## src/rtl/param_pkg.sv

```systemverilog
// Shared types for the parameter-streaming engine: build defaults, FSM state
// encoding and the per-beat tag carried alongside each weight word.
package param_pkg;

  localparam int PARSIZE_DEF = 16;
  localparam int WVEC_DEF    = 9;
  localparam int TAG_CNT_W   = 8;

  typedef enum logic [1:0] {
    IDLE  = 2'd0,
    RUN   = 2'd1,
    DRAIN = 2'd2,
    DONE  = 2'd3
  } state_e;

  typedef struct packed {
    logic [TAG_CNT_W-1:0] o;
    logic [TAG_CNT_W-1:0] i;
    logic                 first_i;
    logic                 last_i;
    logic                 last;
  } beat_tag_t;

endpackage

```

## src/rtl/param_fifo2.sv

```systemverilog
// Two-entry FIFO with occupancy output. The caller guarantees it never pushes
// when full or pops when empty.
module param_fifo2 #(
  parameter int W = 8
) (
  input  logic         clk,
  input  logic         rst_n,
  input  logic         push,
  input  logic [W-1:0] din,
  input  logic         pop,
  output logic [W-1:0] dout,
  output logic [1:0]   count
);

  logic [W-1:0] mem0;
  logic [W-1:0] mem1;
  logic         wr_ptr;
  logic         rd_ptr;

  always_ff @(posedge clk or negedge rst_n) begin
    if (!rst_n) begin
      mem0   <= '0;
      mem1   <= '0;
      wr_ptr <= 1'b0;
      rd_ptr <= 1'b0;
      count  <= 2'd0;
    end else begin
      if (push) begin
        if (wr_ptr) mem1 <= din;
        else        mem0 <= din;
        wr_ptr <= ~wr_ptr;
      end
      if (pop) rd_ptr <= ~rd_ptr;
      count <= count + {1'b0, push} - {1'b0, pop};
    end
  end

  assign dout = rd_ptr ? mem1 : mem0;

endmodule

```

## src/rtl/param_fetch.sv

```systemverilog
// Weight/bias streaming engine: walks o x i over the weight ROM and emits beats
// on a valid/ready stream. Bias path is built only with PARAM_FETCH_BIAS_EN.
module param_fetch
  import param_pkg::*;
#(
  parameter int PARSIZE = PARSIZE_DEF,
  parameter int WVEC    = WVEC_DEF,
  parameter int ADDR_W  = 16,
  parameter int BADDR_W = 8,
  parameter int CNT_W   = 8
) (
  input  logic                    clk,
  input  logic                    rst_n,
  input  logic                    start,
  input  logic [ADDR_W-1:0]       w_base,
  input  logic [ADDR_W-1:0]       pitch,
  input  logic [CNT_W-1:0]        n_out,
  input  logic [CNT_W-1:0]        n_in,
  input  logic [BADDR_W-1:0]      b_base,
  output logic                    busy,
  output logic                    done,
  output logic                    mem_en,
  output logic [ADDR_W-1:0]       mem_addr,
  input  logic [WVEC*PARSIZE-1:0] mem_data,
  output logic [BADDR_W-1:0]      bias_addr,
  input  logic [PARSIZE-1:0]      bias_data,
  output logic                    out_valid,
  input  logic                    out_ready,
  output logic [WVEC*PARSIZE-1:0] out_w,
  output logic [PARSIZE-1:0]      out_b,
  output logic [CNT_W-1:0]        out_o,
  output logic [CNT_W-1:0]        out_i,
  output logic                    out_first_i,
  output logic                    out_last_i,
  output logic                    out_last,
  output logic [1:0]              dbg_state
);

  // Handshake: a beat transfers on a rising edge where out_valid && out_ready;
  // once out_valid rises it and the payload hold until that transfer.
  localparam logic [1:0] ST_IDLE  = IDLE;
  localparam logic [1:0] ST_RUN   = RUN;
  localparam logic [1:0] ST_DRAIN = DRAIN;
  localparam logic [1:0] ST_DONE  = DONE;

  localparam int DW = WVEC * PARSIZE;
  localparam int TW = $bits(beat_tag_t);
`ifdef PARAM_FETCH_BIAS_EN
  localparam int EW = DW + TW + PARSIZE;
`else
  localparam int EW = DW + TW;
`endif

  logic [1:0]        state;
  logic [CNT_W-1:0]  o_cnt, i_cnt, n_out_q, n_in_q;
  logic [ADDR_W-1:0] row_addr, pitch_q;
  logic              infl;
  beat_tag_t         tag_q, new_tag, head_tag;
  logic              issue, last_i_now, last_o_now, fifo_empty, push, pop;
  logic [1:0]        fifo_count;
  logic [EW-1:0]     live_entry, fifo_dout, head;
  logic [DW-1:0]     head_w;

  assign last_i_now = (i_cnt == n_in_q - CNT_W'(1));
  assign last_o_now = (o_cnt == n_out_q - CNT_W'(1));
  // Reads in flight plus buffered beats never exceed the FIFO depth.
  assign issue      = (state == ST_RUN) && ((fifo_count + {1'b0, infl}) < 2'd2);

  assign mem_en   = issue;
  assign mem_addr = row_addr + ADDR_W'(i_cnt);

  assign new_tag.o       = TAG_CNT_W'(o_cnt);
  assign new_tag.i       = TAG_CNT_W'(i_cnt);
  assign new_tag.first_i = (i_cnt == '0);
  assign new_tag.last_i  = last_i_now;
  assign new_tag.last    = last_i_now && last_o_now;

`ifdef PARAM_FETCH_BIAS_EN
  logic [BADDR_W-1:0] b_base_q;
  logic [PARSIZE-1:0] bias_q;
  assign bias_addr  = b_base_q + BADDR_W'(o_cnt);
  assign live_entry = {mem_data, tag_q, bias_q};
`else
  logic unused_bias;
  assign unused_bias = ^{bias_data, b_base};
  assign bias_addr   = '0;
  assign live_entry  = {mem_data, tag_q};
`endif

  // Fall-through: with the FIFO empty, the ROM word is presented the cycle it arrives.
  assign fifo_empty = (fifo_count == 2'd0);
  assign out_valid  = !fifo_empty || infl;
  assign pop        = !fifo_empty && out_ready;
  assign push       = infl && !(fifo_empty && out_ready);
  assign head       = fifo_empty ? live_entry : fifo_dout;
  assign head_w     = head[EW-1 -: DW];
  assign head_tag   = head[EW-DW-1 -: TW];

  param_fifo2 #(.W(EW)) u_fifo (
    .clk   (clk),
    .rst_n (rst_n),
    .push  (push),
    .din   (live_entry),
    .pop   (pop),
    .dout  (fifo_dout),
    .count (fifo_count)
  );

  always_comb begin
    out_w       = '0;
    out_b       = '0;
    out_o       = '0;
    out_i       = '0;
    out_first_i = 1'b0;
    out_last_i  = 1'b0;
    out_last    = 1'b0;
    if (out_valid) begin
      out_w       = head_w;
`ifdef PARAM_FETCH_BIAS_EN
      out_b       = head[PARSIZE-1:0];
`endif
      out_o       = CNT_W'(head_tag.o);
      out_i       = CNT_W'(head_tag.i);
      out_first_i = head_tag.first_i;
      out_last_i  = head_tag.last_i;
      out_last    = head_tag.last;
    end
  end

  assign busy      = (state == ST_RUN) || (state == ST_DRAIN);
  assign done      = (state == ST_DONE);
  assign dbg_state = state;

  always_ff @(posedge clk or negedge rst_n) begin
    if (!rst_n) begin
      state    <= ST_IDLE;
      o_cnt    <= '0;
      i_cnt    <= '0;
      n_out_q  <= '0;
      n_in_q   <= '0;
      row_addr <= '0;
      pitch_q  <= '0;
      infl     <= 1'b0;
      tag_q    <= '0;
`ifdef PARAM_FETCH_BIAS_EN
      b_base_q <= '0;
      bias_q   <= '0;
`endif
    end else begin
      infl <= issue;
      if (issue) begin
        tag_q <= new_tag;
`ifdef PARAM_FETCH_BIAS_EN
        bias_q <= bias_data;
`endif
        if (last_i_now) begin
          i_cnt    <= '0;
          o_cnt    <= o_cnt + CNT_W'(1);
          row_addr <= row_addr + pitch_q;
        end else begin
          i_cnt <= i_cnt + CNT_W'(1);
        end
      end
      case (state)
        ST_IDLE: begin
          if (start) begin
            if (n_out != '0 && n_in != '0) begin
              state    <= ST_RUN;
              n_out_q  <= n_out;
              n_in_q   <= n_in;
              pitch_q  <= pitch;
              row_addr <= w_base;
              o_cnt    <= '0;
              i_cnt    <= '0;
`ifdef PARAM_FETCH_BIAS_EN
              b_base_q <= b_base;
`endif
            end else begin
              state <= ST_DONE;
            end
          end
        end
        ST_RUN:   if (issue && last_i_now && last_o_now) state <= ST_DRAIN;
        ST_DRAIN: if (out_valid && out_ready && head_tag.last) state <= ST_DONE;
        ST_DONE:  state <= ST_IDLE;
        default:  state <= ST_IDLE;
      endcase
    end
  end

endmodule

```

## config.mk

```make
export PLATFORM = ihp-sg13g2
export DESIGN_NAME = param_fetch
export DESIGN_NICKNAME = d
export VERILOG_FILES = /design/src/rtl/param_pkg.sv /design/src/rtl/param_fifo2.sv /design/src/rtl/param_fetch.sv
export SDC_FILE = /design/constraint.sdc
export NUM_CORES = 1
export LEC_CHECK = 0
export ABC_CLOCK_PERIOD_IN_PS = 2500
export BUFFER_PORTS_ARGS = -buffer_cell sg13g2_buf_4
export CORE_UTILIZATION = 55
export CTS_CLUSTER_DIAMETER = 40
export DETAILED_ROUTE_END_ITERATION = 16
export PLACE_DENSITY = 0.77
export SYNTH_ARGS = -nofsm -noshare
export SYNTH_HDL_FRONTEND = slang
export SYNTH_HIERARCHICAL = 1
export SYNTH_SLANG_ARGS = --single-unit
```

## constraint.sdc

```tcl
create_clock -name clk -period 2.5 [get_ports clk]
set_input_delay 0.25 -clock clk [delete_from_list [all_inputs] [get_ports clk]]
set_output_delay 0.25 -clock clk [all_outputs]
set_load 0.005 [all_outputs]
```

Word level (Yosys, flattened, before mapping)

Cells that the tools add are included.

Bits in read-only memories: 0
Register bits after elaboration: 416
Input port bits: 220
RAM bits: 0
Latch bits: 0
Word-level logic and storage cells: 89
Memories kept: 0

Reduce and logical (&&, ||, !) cells: 23
Magnitude comparators: 1
Multiplexer cells: 28
$mul: 0
Add/subtract/negate cells: 9
Eq/ne operators: 8
Shifts and indexed selects: 0
Bitwise logic cells: 2
Div/mod/pow operators: 0

Operators by type and width:

| cell                                                                     | count |
|---|---|
| 163-bit 2-to-1 mux                                                       | 2 |
| 144-bit 2-to-1 mux                                                       | 1 |
| 8-bit 2-to-1 mux                                                         | 12 |
| 16-bit 2-to-1 mux                                                        | 5 |
| 16-bit adder                                                             | 1 |
| 16-bit by 8-bit adder with 16-bit output                                 | 1 |
| 8-bit by 1-bit adder with 8-bit output (second input constant)           | 2 |
| 8-bit equality test                                                      | 2 |
| 8-bit nonzero test                                                       | 2 |
| 8-bit by 1-bit subtractor with 8-bit output (second input constant)      | 2 |
| 1-bit logical AND                                                        | 10 |
| 8-bit zero test                                                          | 1 |
| 2-bit 2-to-1 mux                                                         | 4 |
| 2-bit case mux with 4 select lines                                       | 1 |
| 3-bit AND reduction                                                      | 2 |
| 2-bit by 1-bit adder with 2-bit output                                   | 2 |
| 2-bit equality test (second input constant)                              | 2 |
| 2-bit zero test                                                          | 2 |
| 2-bit by 1-bit inequality test with 1-bit output (second input constant) | 2 |
| 2-bit AND reduction                                                      | 2 |
| 1-bit 2-to-1 mux                                                         | 3 |
| 2-bit by 1-bit equality test with 1-bit output (second input constant)   | 1 |
| 1-bit zero test                                                          | 2 |
| 1-bit logical OR                                                         | 2 |
| other kinds (4)                                                          | 5 |

Logic depth before layout (Yosys ltp)

Gate-level depths: netlist of run 1.

Depth after elaboration: 7
Depth in mapped cells: 15

Hierarchy

The synthesis of run 1 kept the hierarchy.

By module, submodules not included:

| module      | area an instance (um^2) | times used | cells an instance |
|---|---|---|---|
| param_fifo2 | 26290.6                 | 1          | 885 |
| param_fetch | 14066.6                 | 1          | 1169 |

Least setup slack after synthesis of run 1

OpenSTA, ideal clock, no wires.

Path kind: reg-to-output
From: register row_addr[1]
To: output mem_addr[15]
Buffers on the path: 2
Arrival time: 1.549 ns
Path slack: 0.701 ns
Cell stages (with the launch flop): 14
Path through: dfrbpq_1 buf_8 a22oi_1 nor3_2 a221oi_1 o21ai_1 a21o_1 o21ai_1 a21oi_1 a21o_1 o21ai_1 buf_2 nor3_1 xor2_1

Word-level cells in the longest chain between the ends: 1

RTL lines:

| element                                  | line               | source |
|---|---|---|
| start, declared                          | param_fetch.sv:56  | `logic [ADDR_W-1:0] row_addr, pitch_q;` |
| start signal, assigned                   | param_fetch.sv:159 | `row_addr <= row_addr + pitch_q;` |
| start signal, assigned                   | param_fetch.sv:172 | `row_addr <= w_base;` |
| 16-bit by 8-bit adder with 16-bit output | param_fetch.sv:70  | `assign mem_addr = row_addr + ADDR_W'(i_cnt);` |
| end, declared                            | param_fetch.sv:23  | `output logic [ADDR_W-1:0] mem_addr,` |

No other way between the ends.

Worst setup path in the final report of run 1

From: register row_addr[2]
To: output mem_addr[10]

Same word-level chain as after synthesis.

==> summary.txt, run 1 <==
syn avg cell area -> 19.6 sq um
Layout Nets -> 2906
worst-case reg-to-reg path depth -> 12
Slew Viols, Final -> 0
FF/Latch Area -> 0.0204 sq mm
Tapcells -> 0
failing checks -> fanout limit
Via Count -> 17100
Final Hold Fails -> 0
vias in the first global route -> 18100
Setup Viol. Count Final -> 0
Worst Path Buf+Inv -> 6
DR vias/cell -> 6.25
Initial Util -> 0.556
CTS Sinks -> 416
gr usage total -> 0.115
CP required -> 2250 ps
Tcrit/Tclk final -> 0.928
FF-to-FF Start -> row_addr[2]$_DFF_PN0_
Yosys reg bits -> 416
HP Class -> primary input to register
# fillers -> 2900
Clock Skew -> 7.77 ps
CP endpoint kind -> output port
num rows -> 71
pin count of the biggest net entering global routing -> 17
WS Path Type -> register to output port
crit start category -> register
Max Fclk -> 431 MHz
total CTS buffers -> 96
clk root buf -> buf_8
sequential area share after synthesis -> 0.505
diodes inserted -> 0
Detailed Place HPWL -> 64700 um
largest family of logic cells by synthesized area -> multiplexers
XOR/XNOR Fraction of Synth Area -> 0.0248
worst hold path depth -> 2
Skew-Pair Late Insertion Delay -> 410 ps
DRC errors left -> 0
Pre-antenna DRT Iters -> 5
# port buffers -> 380
min-delay src -> n_out[1]
NetSw -> 4500 uW
Core ar. -> 0.0725 sq mm
GP Congestion -> 0.535
Die Width -> 306 um
hold endpoint -> n_out_q[1]$_DFFE_PN0P_
WL/cell -> 30.9 um
Distinct cells, synth -> 40
worst-case clock buffer depth -> 3
final WL -> 84700 um
reg2reg setup slack -> 330 ps
initial drt markers -> 1005
Yosys warning count -> 4
clk slew on worst S/H paths -> 20 ps
PwrDens -> 423 mW/mm^2
# IOs -> 429
Place WS -> 326 ps
ys flop type -> dfrbpq_1
synthesized cell area -> 0.0404 sq mm
compound-gate portion of the synthesized area -> 0.0634
internal power -> 17300 uW
antenna violations before repair -> 0
CP top delay family -> buffers and inverters
overall power -> 21800 uW
MaxCap Viol Count -> 0
pins over their fanout limit -> 1
worst setup margin -> 179 ps
outcome -> complete, but fails checks
Worst Path Max Fanout -> 7
Tmin final -> 2320 ps
first-pass GRT wire length -> 130000 um
Critical Path Max Stage Delay -> 200 ps
Reg2Reg Capture Point -> row_addr[10]$_DFF_PN0_
highest-delay cell along the critical path -> dfrbpq_1
CTS tree -> done
Vert. Die Dim -> 306 um
Die ar. -> 0.0936 sq mm
Peak VDD IR -> 0.0125 V
worst rel slew slack -> 0.807
mux cell area share after synthesis -> 0.238
Critical Path AT -> 2070 ps
Area growth, synth to finish -> 27.9%
synthesized-area fraction occupied by and/or/nand/nor cells -> 0.0862
switching share of power -> 0.206
area used by multi-input combinational logic -> 0.0167 sq mm
H-tree levels -> 4
number of cells on the critical path -> 13
Final ANT Viol Nets -> 0
Post-Syn Instances -> 2054
sequential share of power -> 0.422
total congestion overflow -> 0
commonest cells after routing, fill and taps aside -> 530 x mux2_1, 414 x dfrbpq_1, 384 x buf_4
layout cell share with drive strength beyond 1 -> 0.201
worst path cell trace -> buf_1, a221oi_1, o21ai_1, buf_2, o21ai_1, a21oi_2, buf_1, o21ai_1, buf_4, buf_1, nand2b_1, xnor2_1, buf_4
Comb pwr share -> 0.186
LEAKAGE -> 1.81 uW
Clock Power Share -> 0.392
Worst Tran Pin Value -> 483 ps
commonest non-fill, non-tap cell in the layout -> mux2_1
-- per-stage QoR --
| step | instance area (sq um) | instances | utilization | hold slack (ps) | TNS (ps) |
|---|---|---|---|---|---|
| final | 51600 | 2740 | 0.711 | 45.2 | 0 |
| after global routing | 51600 | 2740 | 0.711 | 0.721 | -53.3 |
| after CTS | 51300 | 2717 | 0.707 | 0.00402 | 0 |
| after detailed placement | 45900 | 2539 | 0.632 | 283 | 0 |
| after global placement | 45900 | 2539 | 0.632 | 279 | 0 |
| after floorplan | 40500 | 2077 | - | 268 | 0 |
-- cell type report --
type / count / share of cell area
inverter: 198 / 0.0209
sequential: 416 / 0.395
timing repair buffer: 701 / 0.160
tie: 24 / 0.00338
clock inverter: 44 / 0.00598
multi-input combinational: 1249 / 0.323
clock buffer: 108 / 0.0911
-- power groups by stage --
stage | sequential (uW) | combinational, uW | clock [uW]
after floorplan | 9220 | 2200 | 0
after global placement | 9260 | 3920 | 0
after detailed placement | 9270 | 3970 | 0
after CTS | 9210 | 4040 | 8600
after global routing | 9230 | 4370 | 8900
final | 9210 | 4050 | 8570
-- metal layers --
| layer | GRT usage | up-vias | wire, um |
|---|---|---|---|
| Metal2 | 0.291 | 8017 | 45800 |
| Metal1 | - | 8693 | - |
| Metal3 | 0.179 | 412 | 36400 |
| Metal4 | 0.00164 | 0 | 2480 |
| Metal5 | 0 | - | 0 |
-- repair_timing --
| item | CTS | global route |
|---|---|---|
| hold buffers | 22 | 16 |
| cloned | 0 | 0 |
| endpoints found under the hold margin | 25 | 17 |
| setup buffers | 4 | 7 |
| resized for setup | 0 | 7 |
| endpoints found under the setup margin | 8 | 13 |
| pin swaps | 1 | 5 |
-- registers in the layout, indices dropped and copies added, names as in the netlist, 2 cells and up --
register and cells:
u_fifo/count 2, n_in_q 8, pitch_q 16, u_fifo/mem1 163
dbg_state 2, live_entry 19, row_addr 16, u_fifo/mem0 163
i_cnt 8, o_cnt 8, n_out_q 8
-- cell families (layout without fill, tap and decap cells) --
kind of cell / Yosys count / count (layout)
AND/OR/NAND/NOR: 384 / 384
flip-flops: 416 / 416
multiplexers: 530 / 530
buffers and inverters: 388 / 1051
AO/OA/AOI/OAI: 266 / 266
XOR/XNOR: 69 / 69
other: 1 / 24
-- worst reg2reg max path, delay by kind of cell (launching register included) --
kind | cells | stage delay, ps
compound gates | 4 | 870
xor+xnor | 1 | 110
buf+inv | 1 | 150
flops | 1 | 200
mux | 1 | 190
simple gates | 5 | 520
-- Yosys cell counts, types with 9 or more instances --
master    instances  area share
a21o_1           12      0.0038
a21oi_1          15      0.0034
a221oi_1         13      0.0047
a22oi_1          12      0.0032
and2_1           13      0.0029
buf_1           113       0.020
buf_2            29      0.0065
buf_4            17      0.0061
buf_8            23       0.013
dfrbpq_1        416        0.50
inv_1           197       0.027
mux2_1          530        0.24
nand2_1          49      0.0088
nand2b_1         13      0.0029
nand3_1         183       0.041
nand4_1           9      0.0024
nor2_1           45      0.0081
nor2b_1           9      0.0020
nor3_1           18      0.0040
nor4_1           11      0.0030
o21ai_1         212       0.048
xnor2_1          42       0.015
xor2_1           27      0.0097
-- worst max path at each step --
stage,end,start
after floorplan,mem_addr[15],row_addr[1]$_DFF_PN0_
after global placement,mem_addr[15],row_addr[0]$_DFF_PN0_
after detailed placement,mem_addr[12],row_addr[0]$_DFF_PN0_
after CTS,mem_addr[15],row_addr[0]$_DFF_PN0_
after global routing,mem_addr[10],row_addr[2]$_DFF_PN0_
final,mem_addr[10],row_addr[2]$_DFF_PN0_
(Power assumes the default switching activity.)
==> inputs of run 2 (changes only) <==
- RECOVER_POWER: unset -> 50
==> run 2 against run 1 <==
The run still ends with fanout limit unresolved. Highest routed layer is now Metal5. Non-clock buffer count unchanged. Critical path depth stayed put. Maximum frequency shrank 0.75%. Core utilization decreased by 0.11 points. Count of clock-buffer cells in the layout did not move. Via count up 0.23%.
==> summary.txt, run 2 (same netlist as run 1, synthesis figures left out) <==
Area growth, synth to finish -> 27.7%
worst-case clock buffer depth -> 3
vias in the first global route -> 18100
DRC errors left -> 0
failing checks -> fanout limit
final cell count without fillers -> 2740
hold endpoint -> n_out_q[1]$_DFFE_PN0P_
crit start category -> register
# port buffers -> 380
Clock Skew -> 7.85 ps
WL/cell -> 30.9 um
highest-delay cell along the critical path -> dfrbpq_1
FF-to-FF Start -> row_addr[2]$_DFF_PN0_
GP Congestion -> 0.535
CTS Sinks -> 416
MaxCap Viol Count -> 0
total CTS buffers -> 96
PwrDens -> 424 mW/mm^2
# IOs -> 429
Core ar. -> 0.0725 sq mm
Final ANT Viol Nets -> 0
worst hold path depth -> 2
Vert. Die Dim -> 306 um
clk slew on worst S/H paths -> 20 ps
overall power -> 21800 uW
Die ar. -> 0.0936 sq mm
commonest non-fill, non-tap cell in the layout -> mux2_1
gr usage total -> 0.115
commonest cells after routing, fill and taps aside -> 530 x mux2_1, 414 x dfrbpq_1, 373 x buf_4
Peak VDD IR -> 0.0134 V
DR vias/cell -> 6.26
Critical Path Max Stage Delay -> 210 ps
Critical Path AT -> 2090 ps
Worst Path Max Fanout -> 7
LEAKAGE -> 1.81 uW
H-tree levels -> 4
pin count of the biggest net entering global routing -> 17
diodes inserted -> 0
Tcrit/Tclk final -> 0.935
Reg2Reg Capture Point -> row_addr[10]$_DFF_PN0_
reg2reg setup slack -> 320 ps
Finished Core Util -> 0.710
total congestion overflow -> 0
Via Count -> 17200
dpl cell area -> 0.0459 sq mm
Setup Viol. Count Final -> 0
Final Cell Area -> 0.0515 sq mm
DP Cell Count -> 2539
HP Class -> primary input to register
Tapcells -> 0
first-pass GRT wire length -> 130000 um
worst-case reg-to-reg path depth -> 12
initial drt markers -> 1076
worst rel slew slack -> 0.815
worst path cell trace -> buf_1, a221oi_1, o21ai_1, buf_2, o21ai_1, a21oi_2, buf_1, o21ai_1, buf_4, buf_1, nand2b_1, xnor2_1, buf_4
Worst Tran Pin Value -> 465 ps
clk root buf -> buf_8
CP required -> 2250 ps
Final Hold Fails -> 0
num rows -> 71
min-delay src -> n_out[1]
antenna violations before repair -> 0
CP endpoint kind -> output port
Die Width -> 306 um
WS Path Type -> register to output port
Tmin final -> 2340 ps
Initial Util -> 0.556
outcome -> complete, but fails checks
Pre-antenna DRT Iters -> 5
Layout Nets -> 2906
Skew-Pair Late Insertion Delay -> 410 ps
Detailed Place HPWL -> 64700 um
Slew Viols, Final -> 0
final WL -> 84700 um
pins over their fanout limit -> 1
CTS tree -> done
layout cell share with drive strength beyond 1 -> 0.193
Max Fclk -> 428 MHz
[run 2: cell types whose count changed in the layout (fill, tap and decap cells not counted), sizes merged]
| cell | delta |
|---|---|
| buf | -7 |
| dlygate4sd2 | +7 |
[run 2: repair_timing]
action	4_1_cts	5_1_grt
setup buffers	4	7
hold buffers	22	16
setup endpoints to repair	8	13
endpoints found under the hold margin	25	17
pin swaps	1	5
resized for setup	0	7
[run 2: through the flow]
step           worst slack, ps  setup TNS (ps)  hold slack [ps]
6_report                   162               0             43.9
2_1_floorplan              701               0              268
5_1_grt                  -33.3           -53.3            0.721
3_3_place_gp               381               0              279
4_1_cts                   2.61               0          0.00402
3_5_place_dp               326               0              283
[run 2: where the power goes]
group / internal [uW] / switching (uW) / total [uW]
Clock: 6080 / 2490 / 8570
Sequential: 9110 / 108 / 9210
Combinational: 2140 / 1910 / 4040
[run 2: worst max-delay path, delay by kind of cell (launching register included)]
family	cells	cell delay (ps)
xor+xnor	1	90
flops	1	210
simple gates	1	80
buf+inv	6	690
compound gates	5	620
[run 2: how the worst max path moves through the flow]
stage,to,start,cells past startpoint
4_1_cts,mem_addr[15],row_addr[0]$_DFF_PN0_,13
2_1_floorplan,mem_addr[15],row_addr[1]$_DFF_PN0_,13
6_report,mem_addr[10],row_addr[2]$_DFF_PN0_,13
5_1_grt,mem_addr[10],row_addr[2]$_DFF_PN0_,13
3_5_place_dp,mem_addr[12],row_addr[0]$_DFF_PN0_,12
3_3_place_gp,mem_addr[15],row_addr[0]$_DFF_PN0_,12
[run 2: final cells by class]
cell class / instances / area (sq um)
Inverter: 198 / 1080
Multi-Input combinational cell: 1249 / 16700
Sequential cell: 416 / 20400
Fill cell: 2909 / 21000
Tie cell: 24 / 174
Timing Repair Buffer: 701 / 8200
Clock inverter: 44 / 308
Clock buffer: 108 / 4700
[run 2: layer usage]
layer / share of wire / vias up / wire length (um) / global-route usage
Metal1: - / 8684 / - / -
Metal2: 0.54 / 8041 / 45800 / 0.291
Metal3: 0.43 / 433 / 36300 / 0.179
Metal4: 0.030 / 4 / 2560 / 0.00164
Metal5: 0.00013 / - / 11 / 0
==> inputs of run 3 (changes only) <==
- CAP_MARGIN: unset -> 20
- CTS_BUF_LIST: unset -> sg13g2_buf_2 sg13g2_buf_4 sg13g2_buf_8
- PLACE_DENSITY: 0.77 -> unset
- PLACE_DENSITY_LB_ADDON: unset -> 0.25
==> run 3 against run 2 <==
Routed wire length fell by 4.3%. Largest cell class unchanged. Cell count is 0.22% lower. Cell area shrank 4.0%. Critical path type unchanged. Worst hold slack improved by 14 ps. Worst setup slack better by 35 ps. Count of clock-buffer cells in the layout rose by 20. Power is 12% lower. The run still ends with fanout limit unresolved. First-iteration DRC count decreased by 13%. Clock power shrank 29%. Via count down 1.9%.
==> summary.txt, run 3 (same netlist as run 1, synthesis figures left out) <==
Setup Viol. Count Final -> 0
CP endpoint kind -> output port
GP Congestion -> 0.532
HP Class -> primary input to register
Reg2Reg Capture Point -> row_addr[11]$_DFF_PN0_
Tmin final -> 2300 ps
# port buffers -> 380
commonest non-fill, non-tap cell in the layout -> mux2_1
Skew-Pair Late Insertion Delay -> 350 ps
Tcrit/Tclk final -> 0.922
PwrDens -> 389 mW/mm^2
Hold WS -> 58.4 ps
DR vias/cell -> 6.16
final WL -> 81100 um
H-tree levels -> 4
Via Count -> 16800
Core ar. -> 0.0725 sq mm
Vert. Die Dim -> 306 um
failing checks -> fanout limit
pin count of the biggest net entering global routing -> 17
Peak VDD IR -> 0.00475 V
# IOs -> 429
hold endpoint -> pitch_q[5]$_DFFE_PN0P_
reg2reg setup slack -> 370 ps
Area growth, synth to finish -> 22.6%
WL/cell -> 29.6 um
crit start category -> register
Final ANT Viol Nets -> 0
antenna violations before repair -> 0
Layout Nets -> 2880
diodes inserted -> 0
commonest cells after routing, fill and taps aside -> 530 x mux2_1, 414 x dfrbpq_1, 374 x buf_4
final cell count without fillers -> 2734
initial drt markers -> 941
Metal4 routed WL -> 1730 um
Die Width -> 306 um
Final Hold Fails -> 0
Max Fclk -> 434 MHz
worst hold path depth -> 3
worst setup margin -> 196 ps
CTS tree -> done
clk root buf -> buf_8
min-delay src -> pitch[5]
Metal3 Wirelength -> 35800 um
Tapcells -> 0
Detailed Place HPWL -> 63200 um
Final Cell Area -> 0.0495 sq mm
Pre-antenna DRT Iters -> 5
worst rel slew slack -> 0.839
Place WS -> 284 ps
worst-case clock buffer depth -> 3
gr usage total -> 0.111
first-pass GRT wire length -> 126000 um
CTS Sinks -> 416
dpl cell area -> 0.0460 sq mm
overall power -> 19300 uW
Worst Tran Pin Value -> 403 ps
outcome -> complete, but fails checks
Initial Util -> 0.556
wl on Metal2 -> 43500 um
pins over their fanout limit -> 1
Clock Skew -> 7.08 ps
num rows -> 71
worst-case reg-to-reg path depth -> 12
DRC errors left -> 0
DP Cell Count -> 2548
WS Path Type -> register to output port
CP required -> 2250 ps
Slew Viols, Final -> 0
vias in the first global route -> 17800
Critical Path AT -> 2050 ps
FF-to-FF Start -> row_addr[1]$_DFF_PN0_
MaxCap Viol Count -> 0
LEAKAGE -> 1.85 uW
Worst Path Max Fanout -> 6
Die ar. -> 0.0936 sq mm
clk slew on worst S/H paths -> 30 ps
layout cell share with drive strength beyond 1 -> 0.211
total CTS buffers -> 98
total congestion overflow -> 0
[run 3: changes by cell type in the layout (fill, tap and decap cells not counted), sizes merged]
cell         change
buf             +29
inv              +2
dlygate4sd3     -37
[run 3: critical path, cell delays in order, from the launching register on]
cell      delay (ps)
dfrbpq_2         220
a22oi_1          100
nor3_2           110
a221oi_1          70
o21ai_1          140
a21o_1           130
o21ai_1           90
a21oi_2          100
a21o_1           120
o21ai_1          110
buf_2            130
nor3_2           110
xor2_1           150
buf_4            120
[run 3: final cells by class]
type / instances / area, sq um
fillers: 3190 / 23100
clock buffers: 128 / 3020
repair buffers: 673 / 7730
tie cells: 24 / 174
clock inverters: 46 / 408
flip-flops and latches: 416 / 20400
multi-input cells: 1249 / 16700
inverters: 198 / 1080
[run 3: per-layer routing]
layer | part of all wire | GRT usage | up-vias
Metal1 | - | - | 8661
Metal2 | 0.54 | 0.276 | 7819
Metal3 | 0.44 | 0.175 | 355
Metal4 | 0.021 | 0.00104 | 2
Metal5 | 0.000037 | 0 | -
[run 3: metrics by stage]
| step | util | TNS (ps) |
|---|---|---|
| after floorplan | - | 0 |
| after global placement | 0.634 | 0 |
| after detailed placement | 0.634 | 0 |
| after CTS | 0.681 | 0 |
| after global routing | 0.682 | -7.45 |
| final | 0.682 | 0 |
[run 3: power by group]
part           total, uW  internal [uW]  switching [uW]
clock               6060           3870            2190
combinational       4000           2110            1880
sequential          9190           9090             103
total              19300          15100            4170
[run 3: repair_timing]
item	4_1_cts	5_1_grt
setup endpoints to repair	7	8
resized for setup	0	8
setup buffers	3	8
pin swaps	1	8
endpoints found under the hold margin	0	1
cloned	0	0
hold buffers	0	1
[run 3: how the worst max path moves through the flow]
stage                                     start      endpoint  slack [ps]  cells past startpoint
after floorplan           row_addr[1]$_DFF_PN0_  mem_addr[15]         700                     13
after global placement    row_addr[0]$_DFF_PN0_  mem_addr[15]         350                     12
after detailed placement  row_addr[0]$_DFF_PN0_  mem_addr[15]         280                     12
after CTS                 row_addr[0]$_DFF_PN0_  mem_addr[15]          20                     12
after global routing         i_cnt[0]$_DFF_PN0_  mem_addr[15]          -7                     13
final                        i_cnt[0]$_DFF_PN0_  mem_addr[15]         200                     13
